`src/rtl/tmds_pll_rst_seq.sv`:
```
// Lock supervisor and reset sequencer for the TMDS PLL (clkin domain).
// Optional lock-loss counter enabled by defining TMDS_PLL_RST_SEQ_LOSS_CNT_EN.
module tmds_pll_rst_seq #(
  parameter int unsigned RST_PULSE_CYC    = 16,
  parameter int unsigned LOCK_TIMEOUT_CYC = 50000,
  parameter int unsigned STABLE_CYC       = 1024,
  parameter int unsigned SER_TO_PIX_CYC   = 8,
  parameter int unsigned MAX_RETRY        = 4,
  parameter int unsigned CNT_W            = 16
) (
  input  logic       clkin,
  input  logic       reset,
  input  logic       lock_i,
  output logic       pll_rst_o,
  output logic       ser_rst_o,
  output logic       pix_rst_o,
  output logic       ready_o,
  output logic       fail_o,
  output logic [3:0] retry_cnt_o,
  output logic [7:0] lock_loss_cnt_o
);

  typedef enum logic [2:0] {
    ST_PLL_RST,
    ST_WAIT_LOCK,
    ST_STABLE,
    ST_REL_SER,
    ST_RUN,
    ST_FAIL
  } state_t;

  localparam logic [CNT_W-1:0] RST_LAST    = CNT_W'(RST_PULSE_CYC - 1);
  localparam logic [CNT_W-1:0] TO_LAST     = CNT_W'(LOCK_TIMEOUT_CYC - 1);
  localparam logic [CNT_W-1:0] STABLE_LAST = CNT_W'(STABLE_CYC - 1);
  localparam logic [CNT_W-1:0] S2P_LAST    = CNT_W'(SER_TO_PIX_CYC - 1);
  localparam logic [CNT_W-1:0] CNT_ONE     = CNT_W'(1);
  localparam logic [3:0]       MAX_R       = 4'(MAX_RETRY);

  state_t           state, state_nx;
  logic [CNT_W-1:0] cnt, cnt_nx;
  logic [3:0]       retry_nx, retry_inc;
  logic             lock_m, lock_s;
  logic             pll_rst_nx, ser_rst_nx, pix_rst_nx, ready_nx, fail_nx;

  always_ff @(posedge clkin or posedge reset) begin
    if (reset) begin
      lock_m <= 1'b0;
      lock_s <= 1'b0;
    end else begin
      lock_m <= lock_i;
      lock_s <= lock_m;
    end
  end

  always_ff @(posedge clkin or posedge reset) begin
    if (reset) begin
      state       <= ST_PLL_RST;
      cnt         <= '0;
      retry_cnt_o <= '0;
      pll_rst_o   <= 1'b1;
      ser_rst_o   <= 1'b1;
      pix_rst_o   <= 1'b1;
      ready_o     <= 1'b0;
      fail_o      <= 1'b0;
    end else begin
      state       <= state_nx;
      cnt         <= cnt_nx;
      retry_cnt_o <= retry_nx;
      pll_rst_o   <= pll_rst_nx;
      ser_rst_o   <= ser_rst_nx;
      pix_rst_o   <= pix_rst_nx;
      ready_o     <= ready_nx;
      fail_o      <= fail_nx;
    end
  end

  always_comb begin
    state_nx  = state;
    cnt_nx    = cnt;
    retry_nx  = retry_cnt_o;
    retry_inc = (retry_cnt_o == 4'hF) ? 4'hF : retry_cnt_o + 4'd1;
    case (state)
      ST_PLL_RST: begin
        if (cnt == RST_LAST) begin
          cnt_nx   = '0;
          state_nx = ST_WAIT_LOCK;
        end else begin
          cnt_nx = cnt + CNT_ONE;
        end
      end
      ST_WAIT_LOCK: begin
        if (lock_s) begin
          cnt_nx   = '0;
          state_nx = ST_STABLE;
        end else if (cnt == TO_LAST) begin
          retry_nx = retry_inc;
          cnt_nx   = '0;
          state_nx = (retry_inc == MAX_R) ? ST_FAIL : ST_PLL_RST;
        end else begin
          cnt_nx = cnt + CNT_ONE;
        end
      end
      ST_STABLE: begin
        if (!lock_s) begin
          cnt_nx   = '0;
          state_nx = ST_WAIT_LOCK;
        end else if (cnt == STABLE_LAST) begin
          cnt_nx   = '0;
          state_nx = ST_REL_SER;
        end else begin
          cnt_nx = cnt + CNT_ONE;
        end
      end
      ST_REL_SER: begin
        // Lock loss wins over a release falling on the same cycle.
        if (!lock_s) begin
          cnt_nx   = '0;
          state_nx = ST_WAIT_LOCK;
        end else if (cnt == S2P_LAST) begin
          cnt_nx   = '0;
          retry_nx = '0;
          state_nx = ST_RUN;
        end else begin
          cnt_nx = cnt + CNT_ONE;
        end
      end
      ST_RUN: begin
        if (!lock_s) begin
          cnt_nx   = '0;
          state_nx = ST_WAIT_LOCK;
        end
      end
      ST_FAIL: begin
        state_nx = ST_FAIL;
      end
      default: begin
        cnt_nx   = '0;
        state_nx = ST_PLL_RST;
      end
    endcase

    // Outputs are decoded from the next state so they register together with it.
    pll_rst_nx = (state_nx == ST_PLL_RST);
    ser_rst_nx = !((state_nx == ST_REL_SER) || (state_nx == ST_RUN));
    pix_rst_nx = (state_nx != ST_RUN);
    ready_nx   = (state_nx == ST_RUN);
    fail_nx    = (state_nx == ST_FAIL);
  end

`ifdef TMDS_PLL_RST_SEQ_LOSS_CNT_EN
  logic loss_ev;
  assign loss_ev = ((state == ST_REL_SER) || (state == ST_RUN)) && !lock_s;

  always_ff @(posedge clkin or posedge reset) begin
    if (reset) begin
      lock_loss_cnt_o <= '0;
    end else if (loss_ev && (lock_loss_cnt_o != 8'hFF)) begin
      lock_loss_cnt_o <= lock_loss_cnt_o + 8'd1;
    end
  end
`else
  assign lock_loss_cnt_o = 8'd0;
`endif

endmodule

```
`config.mk`:
```
export PLATFORM = asap7
export DESIGN_NAME = tmds_pll_rst_seq
export DESIGN_NICKNAME = d
export VERILOG_FILES = /design/src/rtl/tmds_pll_rst_seq.sv
export SDC_FILE = /design/constraint.sdc
export NUM_CORES = 1
export LEC_CHECK = 0
export BUFFER_PORTS_ARGS = -buffer_cell BUFx2_ASAP7_75t_R
export CAP_MARGIN = 0
export CORE_UTILIZATION = 55
export CORNER = WC
export CTS_CLUSTER_SIZE = 20
export DETAILED_ROUTE_END_ITERATION = 8
export GPL_ROUTABILITY_DRIVEN = 0
export PLACE_DENSITY_LB_ADDON = 0.2
export SYNTH_ARGS = -nofsm -noshare
export SYNTH_HDL_FRONTEND = slang
export SYNTH_SLANG_ARGS = --single-unit
```
`constraint.sdc`:
```
# times in ps, capacitances in fF
create_clock -name clkin -period 790 [get_ports clkin]
set_clock_uncertainty 5 [all_clocks]
set_input_delay 39.5 -clock clkin [delete_from_list [all_inputs] [get_ports clkin]]
set_output_delay 39.5 -clock clkin [all_outputs]
set_load 0.5 [all_outputs]
```
; ---- Word-level counts from Yosys, hierarchy flattened
; Index checks and enable logic that the tools add are counted.
[word_totals]
ff_bits = 30
inputBits = 3
out_inout_bits = 17
word_cells = 65
[op_classes]
addsub = 2
eq_ne = 20
mux = 25
bitwise = 1
reduce_logical = 7
[op_table]
columns = operator, count
row1 = two-way mux 16 bit, 8
row2 = one-hot mux 16 bit (6 select lines), 1
row3 = two-way mux 3 bit, 9
row4 = two-way mux 4 bit, 5
row5 = one-hot mux 3 bit (6 select lines), 1
row6 = "adder 16 x 1 -> 16 bit, second input constant", 1
row7 = "== test 16 x 10 -> 1 bit, second input constant", 1
row8 = "== test 16 bit, second input constant", 1
row9 = "== test 16 x 3 -> 1 bit, second input constant", 1
row10 = "== test 16 x 4 -> 1 bit, second input constant", 1
row11 = "== test 3 bit, second input constant", 4
row12 = "!= test 2 bit, second input constant", 5
row13 = "== test 3 x 2 -> 1 bit, second input constant", 3
row14 = one-hot mux 4 bit (2 select lines), 1
row15 = zero test 3 bit, 2
row16 = AND reduction 5 bit, 1
row17 = "adder 4 x 1 -> 4 bit, second input constant", 1
row18 = "== test 4 x 3 -> 1 bit, second input constant", 1
row19 = "== test 4 bit, second input constant", 1
row20 = "== test 3 x 1 -> 1 bit, second input constant", 1
row21 = "!= test 3 bit, second input constant", 1
row22 = AND reduction 2 bit, 1
row23 = nonzero test 2 bit, 1
row24 = zero test 1 bit, 1
row25 = other kinds (2), 2

; ---- Logic depth before layout (Yosys ltp)
; Gate-level depths: netlist (run 1).
[logic_depth]
ltp_word = 10
depth_mapped = 8
mapped_depth_nobuf = 6

; ---- Worst setup path before layout (run 1)
; Ideal clock, no wire load.
[synth_path]
path_kind = reg-to-reg
startpoint = reg cnt[3]
endpoint = reg cnt[10]
setup_ps = 10.6
arrival_time_ps = 538.1
required_ps = 774.4
setup_slack_ps = 236.3
stages_incl_launch_ff = 8
n_path_buf = 1
period_less_slack_ps = 553.7
path_cell_list = DFFASRHQNx1 > OR5x1 > OR4x1 > OR5x1 > AO21x1 > AO221x2 > OA211x2 > BUFx6f
[synth_via]
elab_chain_len = 4
elab_cells_between_ends = 13
cone_classes = add/sub: 1 / eq/ne: 4 / mux: 8
[synth_rtl]
columns = element, line_no
row1 = start: declaration, 40  ; logic [CNT_W-1:0] cnt, cnt_nx;
row2 = start signal: assignment, 67  ; cnt <= cnt_nx;
row3 = "adder 16 x 1 -> 16 bit, or another cell as far along", n/a
row4 = two-way mux 16 bit (on tied branches), "119, 107, 95"
row5 = two-way mux 16 bit (on tied branches), "116, 104, 92"
row6 = one-hot mux 16 bit (6 select lines) (*), 82  ; case (state)
; Every way passes the cells marked *; elsewhere a longest branch is shown, timed or not.
; A chain may end at the register's enable or synchronous reset.

; ---- Final worst setup path (run 1)
; Ends and elaborated chain as after synthesis.

==> results of run 1 <==
## report_power, final
group | switching [µW] | internal (µW) | leakage (µW)
Clock | 11.1 | 15.0 | 0.0146
Sequential | 6.70 | 30.1 | 0.0613
Combinational | 16.5 | 15.7 | 0.221
## flip-flops by register name, summed over array words and instances (netlist names)
register     count
ser_rst_o        1
state            3
retry_cnt_o      4
cnt             16
pix_rst_o        1
pll_rst_o        1
lock_m           1
lock_s           1
fail_o           1
ready_o          1
## metrics by stage
stage | worst slack (ps) | std cells | util, % | cell area (µm²)
finish | 205.4 | 265 | 65.69 | 28.50
global route | 194.3 | 265 | 65.69 | 28.50
CTS | 207.6 | 265 | 65.69 | 28.50
detailed placement | 214.2 | 255 | 63.31 | 27.47
global placement | 222.9 | 255 | 63.31 | 27.47
floorplan | 236.3 | 210 | - | 26.46
## cell type report
cell class,count,area [µm²],share of cell area (%)
tie cells,38,1.662,5.831
repair buffers,13,0.9477,3.325
flip-flops and latches,30,11.37,39.90
multi-input cells,107,11.30,39.64
well taps,48,1.400,4.910
clock buffers,8,0.8894,3.120
inverters,21,0.9331,3.274
## how the worst max path moves through the flow
stage	endpoint	slack (ps)	cells after the start
CTS	cnt[10]	208	6
finish	cnt[10]	205	6
global placement	cnt[10]	223	6
floorplan	cnt[10]	236	7
detailed placement	cnt[10]	214	6
global route	cnt[10]	194	6
## kinds of logic after synthesis
kind of cell	share of synthesized area, %
AOI/OAI and AO/OA	13.36
xor gates and xnor gates	4.511
buffers and inverters	8.553
DFF	45.69
other	0.3515
and+or+nand+nor	27.53
## metal layers
layer	wire, µm	up-vias
M7	0	-
M6	0	0
M5	7	0
M4	42	16
M3	222	112
M2	136	903
M1	-	633
## placed cells by master, fill, tap and decap left out, drive strengths merged, types with 6 or more instances in the layout
cell type | synthesis | routed
DFFASRHQN | 30 | 30
TIEHI | 1 | 30
INV | 21 | 21
BUF | 14 | 21
AND3 | 17 | 17
OR3 | 12 | 12
AND2 | 10 | 10
OAI21 | 9 | 9
NAND2 | 8 | 8
TIELO | 1 | 8
XOR2 | 6 | 6
OR4 | 6 | 6
## worst register-to-register path, delay by kind of cell (launching register included)
kind	cells	stage delay [ps]
AO/OA/AOI/OAI	3	196
AND/OR/NAND/NOR	3	246
flip-flops	1	131
==> impl_metrics.py, run 1 <==
metrics = {
    "pwr": {
        "power_uw": 95.26,
        "vdd_drop_max_mv": 0.8903,
        "p_leak_uw": 0.2968,
        "power_density_nw_per_um2": 3342,
    },
    "timing": {
        "final_max_slew_viol_count": 0,
        "grt_setup_unrepaired": "no",
        "tightest_slew_ps": 196.4,
        "fmax_ghz": 1.711,
        "relSlewSlack_pct": 38.63,
        "fin_crit_sh_pct": 74.00,
        "fin_tns_setup_ps": 0,
        "hold_ws_ps": 1.058,
        "min_period_ps": 584.6,
        "hold_violations": 0,
        "finalSetupViolCount": 0,
    },
    "worst_setup_path": {
        "cp.arrival_ps": 645,
        "reg2reg_from": "cnt[3]",
        "worstSetupStartpointType": "flop",
        "slowest_delay_ps": 131,
        "crit_slowest_cell": "DFFASRHQNx1",
        "path_buf_inv": 0,
        "setup.worst_path.class": "flop to flop",
        "worstSetupStartpoint": "cnt[3]",
        "reg2reg_setup_slack_ps": 205,
        "end_kind": "flop",
        "path_cells": "OR5x1 -> OR4x1 -> OR5x1 -> AO21x1 -> AO221x2 -> OA211x2",
        "crit_top_cell": "OR5x1",
        "r2r_end": "cnt[10]",
        "cpLargestDelayFamily": "simple AND/OR/NAND/NOR gates",
        "crit_required_ps": 850,
        "reg2reg_depth": 6,
        "critPathMaxFanout": 16,
    },
    "cts": {
        "clock_latency_ps": 73,
        "htreeDepth": 2,
        "cts-resized-gates": 0,
        "clock-root-buffer": "BUFx2",
        "clk_pin_slew_ps": 44,
        "clock_sinks": 30,
        "clockBufferDepth": 2,
        "postCtsSetupBuffers": 0,
        "cts_buffers": 5,
        "hold_buffers": 2,
        "cts_tree": "done",
    },
    "global_route": {
        "grt_use_total_pct": 6.808,
        "grt_overflow": 0,
        "grt_pass1_vias": 1525,
        "grt_use_m2_pct": 13.77,
        "gr-usage-m4_pct": 2.252,
        "grt_pass1_wl_um": 669,
        "grt.busiest_layer": "M3",
        "grt_use_m3_pct": 14.64,
        "grt_max_degree": 31,
    },
    "die": {
        "core-area_um2": 43.39,
        "die_h_um": 8.726,
        "die_x_um": 8.726,
        "start_util_pct": 57.36,
        "io_pins": 20,
        "dieArea_um2": 76.14,
        "num_rows": 24,
    },
    "logic_synthesis": {
        "ys_ff_latch": 30,
        "netlist_area_um2": 24.89,
        "synth.most_common_cell": "DFFASRHQNx1",
        "synth.area.top_cells": "DFFASRHQNx1 (46%), AND3x1 (6.0%), OAI21x1 (4.2%), OR3x1 (4.2%), XOR2x2 (3.9%)",
        "ys_warn_count": 1,
        "yosys.area.top_type_share_pct": 45.69,
        "synthArstFlopShare_pct": 100.0,
        "syn_inst": 174,
        "synth_common_cells": "DFFASRHQNx1 (30), INVx1 (21), AND3x1 (17)",
        "synth.largest_area_cell": "DFFASRHQNx1",
        "synth_cell_types": 33,
        "ys.flop_type": "DFFASRHQNx1",
        "syn_avg_cell_area_um2": 0.1430,
        "seq_area_frac_synth_pct": 45.69,
    },
    "job": {
        "cap_violations": 0,
    },
    "drt": {
        "drt-initial-drc-count": 35,
        "drc_errors": 0,
        "drtAntennaViolNets": 0,
        "routed_via_density": 6.279,
        "vias": 1664,
        "totalWireLength_um": 409,
        "first_pass_iters": 4,
        "wire_per_inst_um": 1.543,
    },
    "placed_design": {
        "port_buffers": 11,
        "hpwlAfterDp_um": 313.1,
    },
    "finish": {
        "fillers": 231,
        "drive_gt1_share_pct": 25.81,
        "syn2layout_area_growth_pct": 14.53,
        "nNetsFinal": 219,
        "antenna_cells": 0,
    },
    "worst_hold_path": {
        "holdCritPathClass": "input port to asynchronous set/reset pin",
    },
    "outcome": {
        "status": "complete, no violations",
    },
}
No activity file was read; power rests on OpenSTA's default activity.
==> run 2, diff against run 1 <==
clock period = 600 ps   (was 790 ps; I/O delays follow)
==> run 2 against run 1 <==
Effect of this change: sequential share of layout area decreased by 0.60 points; routed wire length increased by 0.24%; critical path depth unchanged; cell area increased by 1.5%; count of clock-buffer cells in the layout unchanged; non-clock buffer count increased by 7; total power increased by 26%; clock power increased by 24%; die area unchanged; utilization increased by 1.0 points.
==> impl_metrics.py, run 2 (synthesized netlist as in run 1, its figures left out) <==
metrics = {
    "outcome": {
        "status": "complete, no violations",
    },
    "worst_setup_path": {
        "crit_top_cell": "OR5x1",
        "r2r_end": "cnt[10]",
        "slowest_delay_ps": 118,
        "crit_slowest_cell": "DFFASRHQNx1",
        "reg2reg_from": "cnt[6]",
        "worstSetupStartpointType": "flop",
        "reg2reg_depth": 6,
        "cp.arrival_ps": 623,
        "setup.worst_path.class": "flop to flop",
        "end_kind": "flop",
        "worstSetupStartpoint": "cnt[6]",
        "crit_required_ps": 660,
        "reg2reg_setup_slack_ps": 37,
        "path_cells": "OR5x1 -> OR4x1 -> OR5x1 -> AO21x1 -> AO221x2 -> OA211x2",
        "critPathMaxFanout": 16,
    },
    "cts": {
        "postCtsSetupBuffers": 0,
        "clk_pin_slew_ps": 43,
        "cts_tree": "done",
        "clock-root-buffer": "BUFx2",
        "clock_latency_ps": 73,
        "clockBufferDepth": 2,
        "cts_buffers": 5,
        "htreeDepth": 2,
        "clock_sinks": 30,
    },
    "die": {
        "die_x_um": 8.726,
        "start_util_pct": 57.36,
        "io_pins": 20,
        "core-area_um2": 43.39,
        "dieArea_um2": 76.14,
        "num_rows": 24,
        "die_h_um": 8.726,
    },
    "pwr": {
        "vdd_drop_max_mv": 0.9714,
        "p_leak_uw": 0.3029,
        "power_uw": 120.0,
        "power_density_nw_per_um2": 4146,
    },
    "worst_hold_path": {
        "holdCritPathClass": "input port to asynchronous set/reset pin",
    },
    "drt": {
        "wire_per_inst_um": 1.507,
        "drtAntennaViolNets": 0,
        "totalWireLength_um": 410,
        "routed_via_density": 6.342,
        "drt-initial-drc-count": 14,
        "vias": 1725,
        "first_pass_iters": 3,
        "drc_errors": 0,
    },
    "timing": {
        "hold_ws_ps": 19.68,
        "fin_tns_setup_ps": 0,
        "relSlewSlack_pct": 37.44,
        "fin_crit_sh_pct": 93.86,
        "hold_violations": 0,
        "fmax_ghz": 1.776,
        "tightest_slew_ps": 200.2,
        "final_max_slew_viol_count": 0,
        "finalSetupViolCount": 0,
        "min_period_ps": 563.2,
        "grt_setup_unrepaired": "no",
        "fin_ws_ps": 36.83,
    },
    "global_route": {
        "grt_max_degree": 31,
        "grt_overflow": 0,
        "grt_pass1_vias": 1512,
        "grt_pass1_wl_um": 681,
        "grt_use_total_pct": 7.018,
    },
    "finish": {
        "max_flop_register": "cnt",
        "fin_cells": 272,
        "drive_gt1_share_pct": 28.13,
        "final_cell_mix": "DFFASRHQNx1 (30), TIEHIx1 (30), BUFx2 (26)",
        "antenna_cells": 0,
        "reg_top3": "cnt x16, retry_cnt_o x4, state x3",
        "largest_reg_flops": 16,
        "syn2layout_area_growth_pct": 16.29,
        "nNetsFinal": 226,
    },
    "placed_design": {
        "placedCellCount": 260,
        "port_buffers": 11,
        "hpwlAfterDp_um": 306.5,
        "place_ws_ps": 49.00,
    },
    "job": {
        "cap_violations": 0,
    },
}
## run 2: cell count changes in the layout (fill, tap and decap cells not counted), sizes merged
cell  previous run  this run
BUF             21        28
## run 2: cell type report
type	count	area, µm²
Clock buffer	8	0.8165
Multi-Input combinational cell	107	11.30
Inverter	21	0.9331
Tie cell	38	1.662
Sequential cell	30	11.37
Fill cell	234	14.45
Tap cell	48	1.400
Timing Repair Buffer	20	1.458
## run 2: worst max-delay path, delay by kind of cell (launching register included)
family          cells  cell delay, ps
flops               1             118
compound gates      3             198
simple gates        3             233
## run 2: per-layer routing
metal / wire length (µm) / global-route usage (%)
M7: 0 / 0
M3: 220 / 14.80
M5: 8 / 1.908
M6: 0 / 0
M2: 151 / 14.42
M4: 30 / 3.003
## run 2: what timing repair did
action | CTS | global route
hold buffers | 4 | 0
hold endpoints to repair | 28 | 0
endpoints found under the setup margin | 0 | 0
gates resized for setup | 0 | 0
## run 2: worst max path at each step
stage	endpoint	slack (ps)	depth (start not counted)
6_report	cnt[10]	37	6
5_1_grt	cnt[10]	24	6
4_1_cts	cnt[10]	40	6
3_5_place_dp	cnt[10]	49	6
3_3_place_gp	cnt[10]	60	6
2_1_floorplan	cnt[10]	46	7
## run 2: power by group
part	total, µW	internal [µW]	switching [µW]
sequential	43.1	38.7	4.31
combinational	44.7	20.8	23.6
clock	32.2	17.7	14.6
## run 2: metrics by stage
stage	utilization [%]	cell area, µm²
after floorplan	-	26.46
after global placement	64.15	27.83
after detailed placement	64.15	27.83
after CTS	66.70	28.94
after global routing	66.70	28.94
final	66.70	28.94
==> run 3, diff against run 2 <==
clock period = 530 ps   (was 600 ps; I/O delays follow)
==> run 3 against run 2 <==
Effect of this change: first-iteration DRC count rose to 4.1 times the previous value; routed wire length shrank 2.0%; register-to-register slack lost 24 ps; via count down 2.3%; hold slack lost 1.1 ps; cell area grew 1.8%; highest routed layer unchanged.
==> impl_metrics.py, run 3 (synthesized netlist as in run 1, its figures left out) <==
metrics = {
    "outcome": {
        "status": "complete, no violations",
    },
    "cts": {
        "cts_buffers": 5,
        "postCtsSetupBuffers": 0,
        "cts_tree": "done",
        "clockBufferDepth": 2,
        "clock_latency_ps": 73,
        "cts-resized-gates": 0,
        "clock-root-buffer": "BUFx2",
        "htreeDepth": 2,
        "clock_sinks": 30,
        "clk_pin_slew_ps": 39,
        "hold_buffers": 4,
    },
    "die": {
        "core-area_um2": 43.39,
        "num_rows": 24,
        "die_h_um": 8.726,
        "dieArea_um2": 76.14,
        "start_util_pct": 57.36,
        "io_pins": 20,
        "die_x_um": 8.726,
    },
    "drt": {
        "drtAntennaViolNets": 0,
        "routed_via_density": 6.000,
        "first_pass_iters": 2,
        "drc_errors": 0,
        "wire_per_inst_um": 1.431,
        "drt-initial-drc-count": 57,
        "vias": 1686,
        "totalWireLength_um": 402,
    },
    "placed_design": {
        "place_ws_ps": 19.34,
        "hpwlAfterDp_um": 307.7,
        "port_buffers": 11,
    },
    "worst_setup_path": {
        "crit_required_ps": 594,
        "critPathMaxFanout": 7,
        "setup.worst_path.class": "flop to flop",
        "end_kind": "flop",
        "worstSetupStartpointType": "flop",
        "cp.arrival_ps": 581,
    },
    "timing": {
        "fin_ws_ps": 12.83,
        "hold_violations": 0,
        "relSlewSlack_pct": 36.98,
        "finalSetupViolCount": 0,
        "fmax_ghz": 1.934,
        "grt_setup_unrepaired": "no",
        "final_max_slew_viol_count": 0,
        "min_period_ps": 517.2,
        "fin_crit_sh_pct": 97.58,
        "fin_tns_setup_ps": 0,
        "tightest_slew_ps": 201.6,
    },
    "finish": {
        "largest_reg_flops": 16,
        "nNetsFinal": 237,
        "regArea_um2": 11.37,
        "layout_commonest_cell": "BUFx2",
        "final_core_util_pct": 67.91,
        "reg_top3": "cnt x16, retry_cnt_o x4, state x3",
        "multiInputGateArea_um2": 11.30,
        "fillers": 223,
        "drive_gt1_share_pct": 30.90,
        "antenna_cells": 0,
        "final_cell_mix": "BUFx2 (36), DFFASRHQNx1 (30), TIEHIx1 (30)",
        "syn2layout_area_growth_pct": 18.40,
        "max_flop_register": "cnt",
    },
    "global_route": {
        "grt_max_degree": 31,
        "grt_pass1_wl_um": 681,
        "grt_overflow": 0,
        "grt_pass1_vias": 1555,
        "grt_use_total_pct": 6.882,
    },
    "pwr": {
        "vdd_drop_max_mv": 1.309,
        "power_density_nw_per_um2": 4402,
        "power_uw": 129.7,
        "p_leak_uw": 0.3143,
    },
    "worst_hold_path": {
        "holdCritPathClass": "input port to asynchronous set/reset pin",
    },
    "job": {
        "cap_violations": 0,
    },
}
[run 3: per-stage QoR]
stage / std cells / hold slack [ps] / cell area, µm²
floorplan: 210 / 2.643 / 26.46
global placement: 271 / 28.51 / 28.64
detailed placement: 271 / 28.38 / 28.64
CTS: 281 / 18.40 / 29.47
global route: 281 / 16.93 / 29.47
finish: 281 / 18.63 / 29.47
[run 3: final timing paths]
path | start | end | slack [ps] | cells past startpoint
worst max-delay path | cnt[0] | cnt[15] | 13 | 7
worst min-delay path | reset | fail_o | 19 | 3
worst max register to register | cnt[0] | cnt[15] | 13 | 7
worst min register to register | lock_m | lock_s | 63 | 1
max in group asynchronous | reset | ser_rst_o | 404 | 3
min in group clkin | lock_i | lock_m | 24 | 4
[run 3: layer usage]
layer / track usage [%] / wire length, µm / vias to the layer above / share of wire [%]
M1: - / - / 667 / -
M2: 15.00 / 152 / 920 / 38
M3: 13.76 / 205 / 83 / 51
M4: 2.842 / 35 / 16 / 8.7
M5: 2.020 / 10 / 0 / 2.5
M6: 0 / 0 / 0 / 0
M7: 0 / 0 / - / 0
[run 3: final cells by class]
cell class | instances | area share, %
Tie cell | 38 | 5.641
Timing Repair Buffer | 31 | 7.669
Tap cell | 48 | 4.750
Clock buffer | 6 | 1.831
Sequential cell | 30 | 38.59
Inverter | 21 | 3.167
Multi-Input combinational cell | 107 | 38.35
[run 3: where the power goes]
part,switching (µW),internal [µW],leakage (µW),total (µW)
registers,3.91,43.9,0.0613,47.8
clock network,15.4,12.5,0.00802,27.9
logic,27.8,26.0,0.245,54.0
total,47.1,82.3,0.314,130
[run 3: worst max-delay path: stages (launching register included)]
cell and delay (ps):
DFFASRHQNx1 99, OR5x1 86, OR4x1 64, OR5x1 86, AO21x1 37, AO221x2 55, BUFx2 44, AND2x2 36
